Note: the PDK is modified. The flow below ran on ASAP7 with modified .lib files, in which the cells' delays, pin capacitances and power were randomly rescaled. The results are therefore not those of the original ASAP7. The other PDK files (.lef, .gds, wire RC) are unchanged.

==> src/rtl/sipo_pkg.sv <==
// Purpose : shared constants and sizing helpers for the SIPO deserializer slice.
// Latency : n/a (package only).
// Backpressure: n/a (package only).
// Contents: SIPO_DEFAULT_WIDTH (default word width), sipo_cnt_width() (bit-counter width).
package sipo_pkg;

  // Default parallel word width.
  localparam int SIPO_DEFAULT_WIDTH = 4;

  // Bit-counter width: clog2(width), never narrower than one bit.
  function automatic int sipo_cnt_width(input int width);
    int w;
    w = $clog2(width);
    return (w < 1) ? 1 : w;
  endfunction

endpackage : sipo_pkg

==> src/rtl/sipo_bit_counter.sv <==
// Purpose : modulo-WIDTH counter of enabled shifts with a combinational wrap pulse.
// Latency : wrap asserts combinationally in the cycle of the WIDTH-th enabled shift.
// Backpressure: none; en=0 holds the count.
// Ports   : clk, rst (sync, active-high), en (count enable), wrap (count is WIDTH-1 and en=1).
module sipo_bit_counter
  import sipo_pkg::*;
#(
  parameter int WIDTH = SIPO_DEFAULT_WIDTH
) (
  input  logic clk,
  input  logic rst,
  input  logic en,
  output logic wrap
);

  localparam int            CW   = sipo_cnt_width(WIDTH);
  localparam logic [CW-1:0] LAST = CW'(WIDTH - 1);
  localparam logic [CW-1:0] ONE  = CW'(1);

  logic [CW-1:0] r_cnt;
  logic          w_wrap;

  // Explicit compare so non-power-of-two widths wrap at WIDTH-1.
  assign w_wrap = en && (r_cnt == LAST);
  assign wrap   = w_wrap;

  always_ff @(posedge clk) begin
    if (rst) begin
      r_cnt <= '0;
    end else if (en) begin
      r_cnt <= w_wrap ? '0 : (r_cnt + ONE);
    end
  end

endmodule : sipo_bit_counter

==> src/rtl/sipo_deserializer.sv <==
// Purpose : MSB-first serial-in/parallel-out shift register with a frame-complete strobe.
// Latency : each bit appears on parallel one edge after sampling; valid follows the WIDTH-th bit by one edge.
// Backpressure: none; the consumer must take parallel in the valid cycle.
// Ports   : clk, rst (sync, active-high, priority over en), serial, en (shift enable),
//           parallel[WIDTH-1:0] (live shift register), valid (one-cycle frame strobe),
//           parity (only when SIPO_PARITY_EN is defined: XOR of the last complete frame).
// Option  : define SIPO_PARITY_EN to add the parity output and its register.
module sipo_deserializer
  import sipo_pkg::*;
#(
  parameter int WIDTH = SIPO_DEFAULT_WIDTH
) (
  input  logic             clk,
  input  logic             rst,
  input  logic             serial,
  input  logic             en,
  output logic [WIDTH-1:0] parallel,
  output logic             valid
`ifdef SIPO_PARITY_EN
  ,
  output logic             parity
`endif
);

  logic [WIDTH-1:0] r_sreg;
  logic             r_valid;
  logic [WIDTH-1:0] w_next;
  logic             w_wrap;

  // Next register value; on a wrap edge this is the complete frame.
  assign w_next = {r_sreg[WIDTH-2:0], serial};

  sipo_bit_counter #(
    .WIDTH (WIDTH)
  ) u_bit_counter (
    .clk  (clk),
    .rst  (rst),
    .en   (en),
    .wrap (w_wrap)
  );

  always_ff @(posedge clk) begin
    if (rst) begin
      r_sreg <= '0;
    end else if (en) begin
      r_sreg <= w_next;
    end
  end

  // w_wrap already includes en, so a hold cycle drops valid.
  always_ff @(posedge clk) begin
    if (rst) begin
      r_valid <= 1'b0;
    end else begin
      r_valid <= w_wrap;
    end
  end

  assign parallel = r_sreg;
  assign valid    = r_valid;

`ifdef SIPO_PARITY_EN
  logic r_parity;

  // Captured together with valid and held until the next frame completes.
  always_ff @(posedge clk) begin
    if (rst) begin
      r_parity <= 1'b0;
    end else if (w_wrap) begin
      r_parity <= ^w_next;
    end
  end

  assign parity = r_parity;
`endif

endmodule : sipo_deserializer

==> config.mk <==
export PLATFORM = asap7
export DESIGN_NAME = sipo_deserializer
export DESIGN_NICKNAME = d
export VERILOG_FILES = /design/src/rtl/sipo_pkg.sv /design/src/rtl/sipo_bit_counter.sv /design/src/rtl/sipo_deserializer.sv
export SDC_FILE = /design/constraint.sdc
export NUM_CORES = 1
export LEC_CHECK = 0
export BUFFER_PORTS_ARGS = -buffer_cell BUFx2_ASAP7_75t_R
export CORE_AREA = 3 3 7.1 7.3
export CORNER = TC
export CTS_BUF_LIST = BUFx8_ASAP7_75t_R
export CTS_CLUSTER_SIZE = 14
export DETAILED_ROUTE_END_ITERATION = 16
export DIE_AREA = 0 0 10.1 10.3
export GPL_ROUTABILITY_DRIVEN = 0
export GPL_TIMING_DRIVEN = 0
export MAX_ROUTING_LAYER = M5
export PLACE_DENSITY_LB_ADDON = 0.2
export SKIP_LAST_GASP = 1
export SYNTH_ARGS = -nofsm -noshare
export SYNTH_HDL_FRONTEND = slang
export SYNTH_HIERARCHICAL = 1
export SYNTH_MINIMUM_KEEP_SIZE = 0
export SYNTH_SLANG_ARGS = --single-unit
export TC_NLDM_LIB_FILES = /design/modified/asap7sc7p5t_AO_RVT_TT_nldm_211120.lib /design/modified/asap7sc7p5t_INVBUF_RVT_TT_nldm_220122.lib /design/modified/asap7sc7p5t_OA_RVT_TT_nldm_211120.lib /design/modified/asap7sc7p5t_SIMPLE_RVT_TT_nldm_211120.lib /design/modified/asap7sc7p5t_SEQ_RVT_TT_nldm_220123.lib
==> constraint.sdc <==
# times in ps, capacitances in fF
create_clock -name clk -period 260 [get_ports clk]
set_input_delay 26 -clock clk [delete_from_list [all_inputs] [get_ports clk]]
set_output_delay 26 -clock clk [all_outputs]
set_load 0.5 [all_outputs]
==> asap7_excerpts/config.mk <==
# Some lines of asap7/config.mk
# A value set with ?= is a default, which the design's own settings replace.
export DONT_USE_CELLS          = *x1p*_ASAP7* *xp*_ASAP7*
export DONT_USE_CELLS          += SDF* ICG*
export IO_PLACER_H             ?= M4
export IO_PLACER_V             ?= M5
export MIN_ROUTING_LAYER       ?= M2
export MIN_CLK_ROUTING_LAYER   ?= M4
export MAX_ROUTING_LAYER       ?= M7
==> asap7_excerpts/tech.lef <==
# Some lines of asap7/lef/asap7_tech_1x_201209.lef
LAYER M1
  TYPE ROUTING ;
  DIRECTION VERTICAL ;
  PITCH 0.036 ;
  WIDTH 0.018 ;
END M1
LAYER M2
  TYPE ROUTING ;
  DIRECTION HORIZONTAL ;
  WIDTH 0.018 ;
  PITCH 0.045 0.036 ;
END M2
LAYER M3
  TYPE ROUTING ;
  DIRECTION VERTICAL ;
  PITCH 0.036 ;
  WIDTH 0.018 ;
END M3
LAYER M4
  TYPE ROUTING ;
  DIRECTION HORIZONTAL ;
  PITCH 0.048 ;
  WIDTH 0.024 ;
END M4
LAYER M5
  TYPE ROUTING ;
  DIRECTION VERTICAL ;
  PITCH 0.048 ;
  WIDTH 0.024 ;
END M5
LAYER M6
  TYPE ROUTING ;
  DIRECTION HORIZONTAL ;
  PITCH 0.064 ;
  WIDTH 0.032 ;
END M6
LAYER M7
  TYPE ROUTING ;
  DIRECTION VERTICAL ;
  PITCH 0.064 ;
  WIDTH 0.032 ;
  TYPE ROUTING ;
  DIRECTION VERTICAL ;
END M7
# Some lines of asap7/lef/asap7sc7p5t_28_R_1x_220121a.lef
SITE asap7sc7p5t
  CLASS CORE ;
  SIZE 0.054 BY 0.270 ;
END asap7sc7p5t
==> asap7_excerpts/setRC.tcl <==
# Some lines of asap7/setRC.tcl
# kohm/um and fF/um, for estimates until the routed wires are extracted.
set_layer_rc -layer M2 -resistance 4.62311E-02 -capacitance 1.84542E-01
set_layer_rc -layer M3 -resistance 3.63251E-02 -capacitance 1.53955E-01
set_layer_rc -layer M4 -resistance 2.03083E-02 -capacitance 1.89434E-01
set_layer_rc -layer M5 -resistance 1.93005E-02 -capacitance 1.71593E-01
set_layer_rc -layer M6 -resistance 1.18619E-02 -capacitance 1.76146E-01
set_layer_rc -layer M7 -resistance 1.25311E-02 -capacitance 1.47030E-01
set_wire_rc -signal -resistance 3.23151E-02 -capacitance 1.73323E-01
set_wire_rc -clock -resistance 5.13971E-02 -capacitance 1.44549E-01
==> asap7_excerpts/modified/cells.lib <==
/* modified .lib (not the original values) */
/* An excerpt, not the whole library; the values are the modified ones that the flow read. It holds,
   for a selection of cell families, the type with the most instances after synthesis of the first
   run. It also covers part of the worst setup path after synthesis of the first run. Some of that
   path's arcs have their delay table, with only the index points near the path's slews and loads.
   The other tables are samples, cut to their first index points. Units and nominal conditions, the
   same in each file, are given once. Everything else is left out. */
/* /design/modified/asap7sc7p5t_AO_RVT_TT_nldm_211120.lib (modified) */
library (asap7sc7p5t_AO_RVT_TT_nldm_211120) {
  delay_model : table_lookup;
  capacitive_load_unit (1,ff);
  leakage_power_unit : "1pW";
  time_unit : "1ps";
  voltage_unit : "1V";
  nom_voltage : 0.7;
  lu_table_template (delay_template_7x7_x1) {
    variable_1 : input_net_transition;
    variable_2 : total_output_net_capacitance;
  }
  cell (AOI21x1_ASAP7_75t_R) {
    area : 0.11664;
    leakage_power () {
      value : 143.464;
    }
    pin (Y) {
      direction : output;
      function : "(!A1 * !B) + (!A2 * !B)";
      timing () {
        related_pin : "A1";
        timing_sense : negative_unate;
        timing_type : combinational;
        cell_rise (delay_template_7x7_x1) {
          index_1 ("5, 10, 20");
          index_2 ("0.36, 0.72, 1.44");
          values ( \
            "7.15487, 8.49292, 11.064", \
            "8.24699, 9.57235, 12.1588", \
            "9.8765, 11.472, 14.3462" \
          );
        }
      }
    }
    pin (A1) {
      direction : input;
      capacitance : 1.03464;
    }
    pin (A2) {
      direction : input;
      capacitance : 0.895859;
    }
    pin (B) {
      direction : input;
      capacitance : 1.05496;
    }
  }
}
/* /design/modified/asap7sc7p5t_INVBUF_RVT_TT_nldm_220122.lib (modified) */
library (asap7sc7p5t_INVBUF_RVT_TT_nldm_211120) {
  lu_table_template (delay_template_7x7_x1) {
    variable_1 : input_net_transition;
    variable_2 : total_output_net_capacitance;
  }
  power_lut_template (power_template_7x7_x1) {
    variable_1 : input_transition_time;
    variable_2 : total_output_net_capacitance;
  }
  cell (BUFx6f_ASAP7_75t_R) {
    area : 0.1458;
    leakage_power () {
      value : 286.49;
    }
    pin (Y) {
      direction : output;
      function : "A";
      timing () {
        related_pin : "A";
        timing_sense : positive_unate;
        timing_type : combinational;
        cell_rise (delay_template_7x7_x1) {
          index_1 ("10, 20, 40");
          index_2 ("2.88, 5.76");
          values ( \
            "10.6729, 12.2437", \
            "12.8216, 14.3859", \
            "16.0617, 17.674" \
          );
        }
      }
      internal_power () {
        related_pin : "A";
        rise_power (power_template_7x7_x1) {
          index_1 ("5, 10, 20");
          index_2 ("2.88, 5.76, 11.52");
          values ( \
            "0.650935, 0.680421, 0.70983", \
            "0.637534, 0.664903, 0.694654", \
            "0.618764, 0.641575, 0.667107" \
          );
        }
      }
    }
    pin (A) {
      direction : input;
      capacitance : 0.92621;
    }
  }
  cell (INVx2_ASAP7_75t_R) {
    area : 0.05832;
    leakage_power () {
      value : 58.3213;
    }
    pin (Y) {
      direction : output;
      function : "!A";
      timing () {
        related_pin : "A";
        timing_sense : negative_unate;
        timing_type : combinational;
        cell_rise (delay_template_7x7_x1) {
          index_1 ("20, 40");
          index_2 ("1.44, 2.88, 5.76");
          values ( \
            "9.74222, 13.0409, 18.2868", \
            "13.0846, 17.6735, 24.4739" \
          );
        }
      }
    }
    pin (A) {
      direction : input;
      capacitance : 1.32402;
    }
  }
}
/* /design/modified/asap7sc7p5t_OA_RVT_TT_nldm_211120.lib (modified) */
library (asap7sc7p5t_OA_RVT_TT_nldm_211120) {
  lu_table_template (delay_template_7x7_x1) {
    variable_1 : input_net_transition;
    variable_2 : total_output_net_capacitance;
  }
  power_lut_template (power_template_7x7_x1) {
    variable_1 : input_transition_time;
    variable_2 : total_output_net_capacitance;
  }
  cell (OA211x2_ASAP7_75t_R) {
    area : 0.11664;
    leakage_power () {
      value : 166.368;
    }
    pin (Y) {
      direction : output;
      function : "(A1 * B * C) + (A2 * B * C)";
      timing () {
        related_pin : "A1";
        timing_sense : positive_unate;
        timing_type : combinational;
        cell_rise (delay_template_7x7_x1) {
          index_1 ("5, 10");
          index_2 ("1.44, 2.88, 5.76");
          values ( \
            "13.8061, 16.0032, 19.6716", \
            "14.5455, 16.7455, 20.4095" \
          );
        }
      }
      internal_power () {
        related_pin : "C";
        when : "(!A1 * A2 * B)";
        rise_power (power_template_7x7_x1) {
          index_1 ("5, 10");
          index_2 ("1.44, 2.88");
          values ( \
            "0.255431, 0.263822", \
            "0.252756, 0.261335" \
          );
        }
      }
    }
    pin (A1) {
      direction : input;
      capacitance : 0.571068;
    }
    pin (A2) {
      direction : input;
      capacitance : 0.604782;
    }
    pin (B) {
      direction : input;
      capacitance : 0.46076;
    }
    pin (C) {
      direction : input;
      capacitance : 0.473211;
    }
  }
}
/* /design/modified/asap7sc7p5t_SIMPLE_RVT_TT_nldm_211120.lib (modified) */
library (asap7sc7p5t_SIMPLE_RVT_TT_nldm_211120) {
  lu_table_template (delay_template_7x7_x1) {
    variable_1 : input_net_transition;
    variable_2 : total_output_net_capacitance;
  }
  cell (AND2x2_ASAP7_75t_R) {
    area : 0.08748;
    leakage_power () {
      value : 128.816;
    }
    pin (Y) {
      direction : output;
      function : "(A * B)";
      timing () {
        related_pin : "B";
        timing_sense : positive_unate;
        timing_type : combinational;
        cell_rise (delay_template_7x7_x1) {
          index_1 ("5, 10, 20");
          index_2 ("1.44, 2.88, 5.76");
          values ( \
            "14.1528, 16.7898, 21.3836", \
            "15.3607, 17.9926, 22.5701", \
            "17.5858, 20.1983, 24.7893" \
          );
        }
      }
    }
    pin (A) {
      direction : input;
      capacitance : 0.434993;
    }
    pin (B) {
      direction : input;
      capacitance : 0.47369;
    }
  }
  cell (AND3x1_ASAP7_75t_R) {
    area : 0.08748;
    pin (Y) {
      direction : output;
      function : "(A * B * C)";
      timing () {
        related_pin : "C";
        timing_sense : positive_unate;
        timing_type : combinational;
        cell_rise (delay_template_7x7_x1) {
          index_1 ("10, 20, 40");
          index_2 ("0.72, 1.44");
          values ( \
            "17.7276, 20.4595", \
            "19.0061, 21.7309", \
            "21.1245, 23.9161" \
          );
        }
      }
    }
    pin (A) {
      direction : input;
      capacitance : 0.53078;
    }
    pin (B) {
      direction : input;
      capacitance : 0.497714;
    }
    pin (C) {
      direction : input;
      capacitance : 0.497061;
    }
  }
  cell (NAND2x1_ASAP7_75t_R) {
    area : 0.08748;
    leakage_power () {
      value : 93.9726;
    }
    pin (Y) {
      direction : output;
      function : "(!A) + (!B)";
      timing () {
        related_pin : "A";
        timing_sense : negative_unate;
        timing_type : combinational;
        cell_rise (delay_template_7x7_x1) {
          index_1 ("5, 10");
          index_2 ("0.72, 1.44");
          values ( \
            "9.85825, 12.6742", \
            "11.4879, 14.3963" \
          );
        }
      }
    }
    pin (A) {
      direction : input;
      capacitance : 0.762441;
    }
    pin (B) {
      direction : input;
      capacitance : 0.762555;
    }
  }
  cell (NOR2x1_ASAP7_75t_R) {
    area : 0.08748;
    leakage_power () {
      value : 77.139;
    }
    pin (Y) {
      direction : output;
      function : "(!A * !B)";
      timing () {
        related_pin : "A";
        timing_sense : negative_unate;
        timing_type : combinational;
        cell_rise (delay_template_7x7_x1) {
          index_1 ("5, 10, 20");
          index_2 ("0.72, 1.44, 2.88");
          values ( \
            "8.45149, 11.0064, 16.0395", \
            "9.82071, 12.3957, 17.455", \
            "11.9946, 14.86, 19.9464" \
          );
        }
      }
    }
    pin (A) {
      direction : input;
      capacitance : 0.871183;
    }
    pin (B) {
      direction : input;
      capacitance : 0.884947;
    }
  }
  cell (XOR2x2_ASAP7_75t_R) {
    area : 0.16038;
    leakage_power () {
      value : 172.292;
    }
    pin (Y) {
      direction : output;
      function : "(A * !B) + (!A * B)";
      timing () {
        related_pin : "A";
        timing_sense : positive_unate;
        timing_type : combinational;
        when : "!B";
        cell_rise (delay_template_7x7_x1) {
          index_1 ("5, 10, 20");
          index_2 ("1.44, 2.88");
          values ( \
            "21.0536, 24.6241", \
            "22.1561, 25.7242", \
            "24.2004, 27.7519" \
          );
        }
      }
    }
    pin (A) {
      direction : input;
      capacitance : 0.73667;
    }
    pin (B) {
      direction : input;
      capacitance : 0.777625;
    }
  }
}
/* /design/modified/asap7sc7p5t_SEQ_RVT_TT_nldm_220123.lib (modified) */
library (asap7sc7p5t_SEQ_RVT_TT_nldm_220123) {
  lu_table_template (delay_template_7x7) {
    variable_1 : input_net_transition;
    variable_2 : total_output_net_capacitance;
  }
  power_lut_template (passive_power_template_7x1) {
    variable_1 : input_transition_time;
  }
  cell (DFFHQNx1_ASAP7_75t_R) {
    area : 0.2916;
    leakage_power () {
      value : 238.926;
    }
    pin (QN) {
      direction : output;
      function : "IQN";
      timing () {
        related_pin : "CLK";
        timing_sense : non_unate;
        timing_type : rising_edge;
        cell_fall (delay_template_7x7) {
          index_1 ("5, 10");
          index_2 ("1.44, 2.88, 5.76");
          values ( \
            "34.9341, 40.672, 49.2461", \
            "36.1329, 41.8713, 50.4458" \
          );
        }
      }
    }
    pin (CLK) {
      direction : input;
      capacitance : 0.555441;
      internal_power () {
        when : "(!D * !QN)";
        fall_power (passive_power_template_7x1) {
          index_1 ("5, 10, 20");
          values ( \
            "0.568099, 0.564701, 0.558861" \
          );
        }
      }
    }
    pin (D) {
      direction : input;
      capacitance : 0.653822;
    }
    ff (IQN,IQNN) {
      clocked_on : "CLK";
      next_state : "!D";
    }
  }
}
# results with the modified .lib
## After elaboration in Yosys (flattened, before gate mapping)

Index checks and enable logic that the tools add are counted.

| word-level totals | value |
|---|---|
| logic and storage cells | 7 |
| output and inout bits | 5 |
| register bits | 7 |
| input bits | 4 |

| operators by class | value |
|---|---|
| eq/ne operators | 1 |
| $add $sub $neg | 1 |
| multiplexer cells | 1 |
| reduce and logical (&&, ||, !) cells | 1 |

Operators by type and width:

| cell | count |
|---|---|
| $add 2x1->2 const B | 1 |
| $eq 2x2->1 const B | 1 |
| $mux 2 | 1 |
| $logic_and 1x1->1 | 1 |

## Depth between registers and ports, before layout

Gate-level depths: netlist of the first run.

| logic depth | value |
|---|---|
| depth after elaboration | 3 |
| gate-level depth with buffers | 4 |
| mapped depth without buffers | 3 |

## Modules after synthesis

The synthesis of the first run kept the hierarchy.

Modules (own cells, without submodules):

| module | cells each | sequential area each (sq um) | instances | area an instance (sq um) |
|---|---|---|---|---|
| sipo_deserializer | 22 | 1.458 | 1 | 2.872 |
| sipo_bit_counter | 10 | 0.583 | 1 | 1.589 |

## Worst setup path before layout of the first run

Ideal clock, no wire load.

| path | value |
|---|---|
| path type | register to register |
| from | register u_bit_counter.r_cnt[0] |
| to | register r_valid, in the netlist valid |
| setup slack | 162.6 ps |
| period minus slack after synthesis | 97.4 ps |
| buffers on the path | 1 |
| required time | 250.7 ps |
| setup time | 9.3 ps |
| stages on the path, launching flop included | 5 |
| arrival | 88.1 ps |
| path through | DFFHQNx1 -> INVx2 -> AND3x1 -> BUFx6f -> AND2x2 |

| between the ends | value |
|---|---|
| cells in the longest elaborated chain, start to end | 2 |

RTL lines:

| element | line | source |
|---|---|---|
| start, declared | sipo_bit_counter.sv:20 | `logic [CW-1:0] r_cnt;` |
| start signal, assigned | sipo_bit_counter.sv:31 | `r_cnt <= w_wrap ? '0 : (r_cnt + ONE);` |
| $eq 2x2->1 | sipo_bit_counter.sv:24 | `assign w_wrap = en && (r_cnt == LAST);` |
| $logic_and 1x1->1 | sipo_bit_counter.sv:24 |  |
| net w_wrap | sipo_deserializer.sv:28 | `logic w_wrap;` |
| end signal, assigned | sipo_deserializer.sv:55 | `r_valid <= w_wrap;` |
| end, declared | sipo_deserializer.sv:26 | `logic r_valid;` |

The timed path passes the listed nets, and every way through them passes these cells.
A chain may end at the register's enable or synchronous reset.

## Final worst setup path of the first run

| path | value |
|---|---|
| from | register r_sreg[0], in the netlist parallel[0] |
| to | output parallel[0] |

RTL lines:

| element | line | source |
|---|---|---|
| start, declared | sipo_deserializer.sv:25 | `logic [WIDTH-1:0] r_sreg;` |
| start signal, assigned | sipo_deserializer.sv:46 | `r_sreg <= w_next;` |
| end, declared | sipo_deserializer.sv:17 | `output logic [WIDTH-1:0] parallel,` |

No word-level cell between the ends.

## Use of the excerpt's cells after synthesis of the first run

Instances and area:

| cell | count | area (sq um) |
|---|---|---|
| DFFHQNx1 | 7 | 2.041 |
| INVx2 | 4 | 0.233 |
| OA211x2 | 3 | 0.350 |
| NAND2x1 | 3 | 0.262 |
| BUFx6f | 2 | 0.292 |
| AND2x2 | 2 | 0.175 |
| NOR2x1 | 2 | 0.175 |
| XOR2x2 | 1 | 0.160 |
| AOI21x1 | 1 | 0.117 |
| AND3x1 | 1 | 0.087 |
| other types (3) | 6 | 0.569 |
| all cells | 32 | 4.461 |

## Worst setup path after synthesis of the first run, arc by arc

Ideal clock, no wire load.

| launch | value |
|---|---|
| path type | register to register |
| clock arrival at the launching flip-flop | 0.0 ps |

Arc by arc:

| cell | timing arc | edges | slew at the input (ps) | fanout | load capacitance (fF) | arc delay (ps) |
|---|---|---|---|---|---|---|
| DFFHQNx1 | CLK -> QN | rise -> fall | 0.0 | 2 | 2.09 | 36.3 |
| INVx2 | A -> Y | fall -> rise | 20.4 | 2 | 1.39 | 9.7 |
| AND3x1 | C -> Y | rise -> rise | 10.4 | 1 | 0.93 | 18.6 |
| BUFx6f | A -> Y | rise -> rise | 10.6 | 2 | 2.65 | 10.7 |
| AND2x2 | B -> Y | rise -> rise | 5.4 | 1 | 0.65 | 12.8 |

| at the end point | value |
|---|---|
| arrival | 88.1 ps |
| required time | 250.7 ps |
| setup slack | 162.6 ps |

# results with the modified .lib
==> results by group, run 1 <==
Cells and area
  • ANT cells: 0
  • Fill count: 95
  • Final nets: between 40 and 50
  • Synth-to-Final Area Change: 48.4%
  • Share of cells above drive strength 1: 59.1%
  • Most common cell after layout, fill and taps aside: BUFx2
  • Most frequent cells in the layout: BUFx2 (8), DFFHQNx1 (7), INVx2 (4), INVx1 (4), BUFx8 (4)
  • Final Util: roughly two fifths

Critical path
  • RR Startpoint: u_bit_counter/r_cnt[0]
  • Arrival time at the worst endpoint: 88 ps
  • Largest stage delay on the critical path: 40 ps
  • Worst path slowest cell: DFFHQNx1
  • Bufs and invs on worst path: 2
  • Reg2Reg Depth: 4
  • CP top delay family: flip-flops
  • Setup CP Type: reg2out
  • Crit path launch type: flip-flop
  • FF-to-FF setup slack: roughly 160 ps
  • Endpoint class of the critical path: primary output
  • Worst r2r dst: valid
  • CP max FO: 3
  • Worst Path Required: between 200 and 250 ps
  • Cells along the critical path: INVx1 > BUFx2

CTS
  • Root Driver: BUFx8
  • H-tree depth: 1
  • Post-CTS setup buffer count: 0
  • Clock latency on the worst-skew pair: around 26 ps
  • CTS sink cnt: 7
  • # hold bufs at CTS: 0
  • TritonCTS buffer count: 3
  • # resized after CTS: 0
  • Reg clk slew, reported paths: approximately 7 ps
  • CTS tree: built
  • Clock Tree Buf Depth: 2

Synth
  • Top cell type by total area after synthesis: DFFHQNx1
  • Biggest area contributors in the synthesized netlist: DFFHQNx1 (46%), OA211x2 (7.8%), BUFx6f (6.5%)
  • Ys async rst share: 0%
  • Top FF cell, synth: DFFHQNx1
  • Count of cell types in the netlist: 13
  • Yosys warns: 33
  • Syn Area/Cell: approximately 0.14 sq um
  • Seq/Total Area, Yosys: 45.8%
  • Register bit total from synthesis: 7
  • Synth top area share: 45.8%
  • Mapped Cells: 32
  • Synthesized Nets: 36
  • Synthesized area: approximately 4.5 sq um

Timing
  • Peak Freq: a little under 9 GHz
  • Slew Limit Fails: 0
  • Final Hold Vio Count: 0
  • Tmin final: 114 ps
  • Layout Skew: 0.248 ps
  • Setup TNS: 0 ps
  • Setup Viol. Count Final: 0
  • Worst hold margin: about 12 ps
  • Worst-margin pin slew: around 27 ps
  • Worst rel slew slack: just over 90%
  • Final Cycle Share: a little over two fifths
  • RSZ-0062 raised after global routing: false

Die
  • Die Span X: ~10 um
  • Die area: 104 sq um
  • Starting Density: 27.2%
  • Core Box Area: 16.4 sq um
  • Die height: about 10 um
  • Std cell rows: 15
  • Ports: 9

Worst hold path
  • Hold Crit Class: in2reg
  • Hold_sp: rst
  • Hold depth: 2
  • Hold endpoint: u_bit_counter/r_cnt[1]

Routing
  • Wire length on M3: 40 um
  • Vias per inst: ~3.7
  • DR WL M4: approximately 10 um
  • TritonRoute pass-1 iters: 2
  • Overall routed net length: 82 um
  • DR iter-0 viols: 2
  • Wire length on M2: about 21 um
  • Via Count: approximately 280
  • Post-DR wirelength/cell: 1.11 um
  • Remaining DRCs: 0
  • Antenna viol nets, final: 0

Status
  • Status: finished clean

Placed design
  • # port buffers: 8
  • DP HPWL: 73.6 um

Power and ir drop
  • Pwr/cell area: just under 20000 nW/um^2
  • Leakage: 4.83 nW
  • Peak supply drop: roughly 3000 uV

GRT
  • First-pass GRT wire length: 136 um
  • Largest net degree at the start of global routing: 9
  • Tot GR Track Use: under 10%
  • Vias in the first global route: 291
  • Total congestion overflow: 0

Run
  • MaxCap Viol Count: 0
## worst max-delay path by stage
stage / start / cells past startpoint / slack (ps) / end
finish: parallel[0] / 2 / 146 / parallel[0]
global route: parallel[0] / 2 / 144 / parallel[0]
CTS: parallel[0] / 2 / 145 / parallel[0]
detailed placement: u_bit_counter/r_cnt[0] / 4 / 159 / valid
global placement: u_bit_counter/r_cnt[0] / 4 / 162 / valid
floorplan: u_bit_counter/r_cnt[0] / 4 / 163 / valid
## state kept, by name (all words and copies together) (netlist names)
signal,count
valid,1
u_bit_counter/r_cnt,2
parallel,4
## cell families after synthesis
group | share of synthesized area (%)
buffers and inverters | 15.7
and+or+nand+nor | 22.2
xor gates and xnor gates | 3.59
DFF | 45.8
AOI/OAI and AO/OA | 12.7
## cell type report
| type | instances | area (sq um) | area share [%] |
|---|---|---|---|
| plain buffers | 2 | 0.292 | 4.41 |
| multi-input cells | 15 | 1.72 | 26.0 |
| well taps | 30 | 0.875 | 13.2 |
| clock buffers | 4 | 0.700 | 10.6 |
| inverters | 8 | 0.408 | 6.17 |
| repair buffers | 8 | 0.583 | 8.81 |
| flip-flops and latches | 7 | 2.04 | 30.8 |
## synth_stat cells (2+ instances only)
library cell / n
NAND2x1: 3
BUFx6f: 2
INVx1: 4
INVx2: 4
OA211x2: 3
DFFHQNx1: 7
AND2x2: 2
NOR2x1: 2
## where the power goes
group / switching [mW] / internal [mW]
logic: 0.00478 / 0.00809
registers: 0.00146 / 0.0345
clock network: 0.0140 / 0.0675
## metrics by stage
step	cell area (sq um)	setup WS [ps]	power (mW)	std cells
2_1_floorplan	4.46	163	0.0458	32
3_3_place_gp	5.92	162	0.0492	70
3_5_place_dp	5.92	159	0.0496	70
4_1_cts	6.62	145	0.131	74
5_1_grt	6.62	144	0.133	74
6_report	6.62	146	0.130	74
## routing by layer
metal  global-route usage, %  part of all wire (%)  vias up
M7                         -                     0        -
M6                         -                     0        0
M5                     0.836                    11        0
M4                      1.26                    12       11
M3                      2.18                    49       14
M2                      1.44                    26      132
M1                         -                     -      118
No activity file was read; power rests on OpenSTA's default activity.
==> inputs of run 2 (changes only) <==
==> constraint.sdc (replaced) <==
# times in ps, capacitances in fF
create_clock -name clk -period 110 [get_ports clk]
set_input_delay 11 -clock clk [delete_from_list [all_inputs] [get_ports clk]]
set_output_delay 11 -clock clk [all_outputs]
set_load 0.5 [all_outputs]
# results with the modified .lib
==> results by group, run 2 (same netlist as run 1, synthesis figures left out) <==
Status
  • Status: finished clean

Die
  • Die height: 10.3 um (unchanged)
  • Die Span X: 10.1 um (unchanged)
  • Ports: 9 (unchanged)
  • Starting Density: 27.2% (unchanged)
  • Die area: 104 sq um (unchanged)
  • Std cell rows: 15 (unchanged)
  • Core Box Area: 16.4 sq um (unchanged)

Placed design
  • # port buffers: 8 (unchanged)
  • Dpl ws: 9.30 ps (-150 ps)
  • DP HPWL: 73.6 um (unchanged)

CTS
  • Root Driver: BUFx8
  • CTS sink cnt: 7 (unchanged)
  • TritonCTS buffer count: 3 (unchanged)
  • Clock Tree Buf Depth: 2 (unchanged)
  • CTS tree: built
  • H-tree depth: 1 (unchanged)
  • Reg clk slew, reported paths: 7 ps (about the same)
  • Clock latency on the worst-skew pair: 26 ps (about the same)
  • Post-CTS setup buffer count: 0 (unchanged)

Critical path
  • Worst Path Required: 128 ps (-106 ps)
  • FF-to-FF setup slack: 10 ps (-150 ps)
  • Worst r2r dst: valid
  • Setup CP Type: reg2reg
  • CP Capture Point: valid
  • RR Startpoint: u_bit_counter/r_cnt[0]
  • Arrival time at the worst endpoint: 119 ps (+31 ps)
  • Reg2Reg Depth: 4 (unchanged)
  • Endpoint class of the critical path: flip-flop
  • Worst Setup SP: u_bit_counter/r_cnt[0]
  • CP max FO: 2 (-1)
  • Crit path launch type: flip-flop

Cells and area
  • Register Area: 2.04 sq um (unchanged)
  • Area occupied by multi-input gates: 1.72 sq um (unchanged)
  • Fill count: 96 (+1.1%)
  • Most common cell after layout, fill and taps aside: BUFx2
  • ANT cells: 0 (unchanged)
  • Most frequent cells in the layout: BUFx2 (9), DFFHQNx1 (7), INVx2 (4), INVx1 (4), BUFx8 (4)
  • Share of cells above drive strength 1: 60.0% (+0.91 points)
  • Max reg flops: 4 (unchanged)
  • Synth-to-Final Area Change: 50.0%
  • Final nets: 50 (+2.0%)

Routing
  • Wire length on M3: 43 um (+7.5%)
  • DR iter-0 viols: 2 (unchanged)
  • TritonRoute pass-1 iters: 2 (unchanged)
  • Post-DR wirelength/cell: 1.09 um (-1.3%)
  • Overall routed net length: 82 um (unchanged)
  • Remaining DRCs: 0 (unchanged)
  • DR top layer: M5
  • Via Count: 279 (+1.5%)
  • Antenna viol nets, final: 0 (unchanged)
  • Vias per inst: 3.72 (+0.10%)
  • DR WL M4: 10 um (unchanged)
  • Wire length on M2: 21 um (unchanged)

Timing
  • Setup Viol. Count Final: 0 (unchanged)
  • Final setup margin: 9.69 ps (-137 ps)
  • Slew Limit Fails: 0 (unchanged)
  • Worst-margin pin slew: 27.5 ps (-0.000153 ps)
  • Final Cycle Share: roughly nine tenths
  • RSZ-0062 raised after global routing: false
  • Final Hold Vio Count: 0 (unchanged)
  • Worst rel slew slack: 91.4% (about the same)
  • Tmin final: 100 ps
  • Setup TNS: 0 ps (unchanged)
  • Peak Freq: around 10 GHz
  • Layout Skew: 0.248 ps (unchanged)
  • Worst hold margin: 6.37 ps (-5.67 ps)

Power and ir drop
  • Pwr Total: 0.309 mW (+140%)
  • Pwr/cell area: 46100 nW/um^2 (+130%)
  • Leakage: 4.88 nW (+0.99%)
  • Peak supply drop: 7300 uV (+140%)

GRT
  • First-pass GRT wire length: 137 um (+0.74%)
  • Tot GR Track Use: 1.50% (+0.0086 points)
  • Total congestion overflow: 0 (unchanged)
  • Largest net degree at the start of global routing: 9 (unchanged)
  • Vias in the first global route: 295 (+1.4%)

Worst hold path
  • Hold Crit Class: in2reg

Run
  • MaxCap Viol Count: 0 (unchanged)
run 2: area by class of cell:
| cell class | instances | area share [%] |
|---|---|---|
| buffer | 2 | 4.36 |
| clock buffer | 4 | 10.5 |
| inverter | 8 | 6.10 |
| multi-input combinational | 15 | 25.7 |
| sequential | 7 | 30.5 |
| tap | 30 | 13.1 |
| timing repair buffer | 9 | 9.80 |
run 2: critical path, stage by stage (launching register included):
cell and delay (ps):
DFFHQNx1 39, INVx2 10, AND3x1 19, BUFx6f 11
AND2x2 13
run 2: worst min-delay path by stage:
stage / startpoint / to / slack [ps] / depth (start not counted)
5_1_grt: rst / u_bit_counter/r_cnt[1] / 8 / 3
3_5_place_dp: rst / u_bit_counter/r_cnt[1] / 25 / 2
6_report: rst / u_bit_counter/r_cnt[1] / 6 / 3
4_1_cts: rst / u_bit_counter/r_cnt[1] / 7 / 3
3_3_place_gp: rst / u_bit_counter/r_cnt[1] / 24 / 2
2_1_floorplan: rst / u_bit_counter/r_cnt[1] / 9 / 1
run 2: repair_timing:
item                                   CTS  global route
endpoints found under the hold margin    2             0
gates resized for setup                  0             0
hold buffers                             1             0
run 2: metrics by stage:
stage | utilization (%) | std cells | area [sq um]
final | 40.8 | 75 | 6.69
after floorplan | - | 32 | 4.46
after global routing | 40.8 | 75 | 6.69
after detailed placement | 36.1 | 70 | 5.92
after global placement | 36.1 | 70 | 5.92
after CTS | 40.8 | 75 | 6.69
run 2: metal layers:
metal | vias up | GRT usage [%]
M7 | - | -
M6 | 0 | -
M5 | 0 | 0.570
M4 | 11 | 1.26
M3 | 14 | 2.38
M2 | 134 | 1.48
M1 | 120 | -
run 2: report_power, final:
group | total, mW | switching (mW) | internal, mW
clock | 0.192 | 0.0329 | 0.160
sequential | 0.0851 | 0.00345 | 0.0816
combinational | 0.0311 | 0.0114 | 0.0197
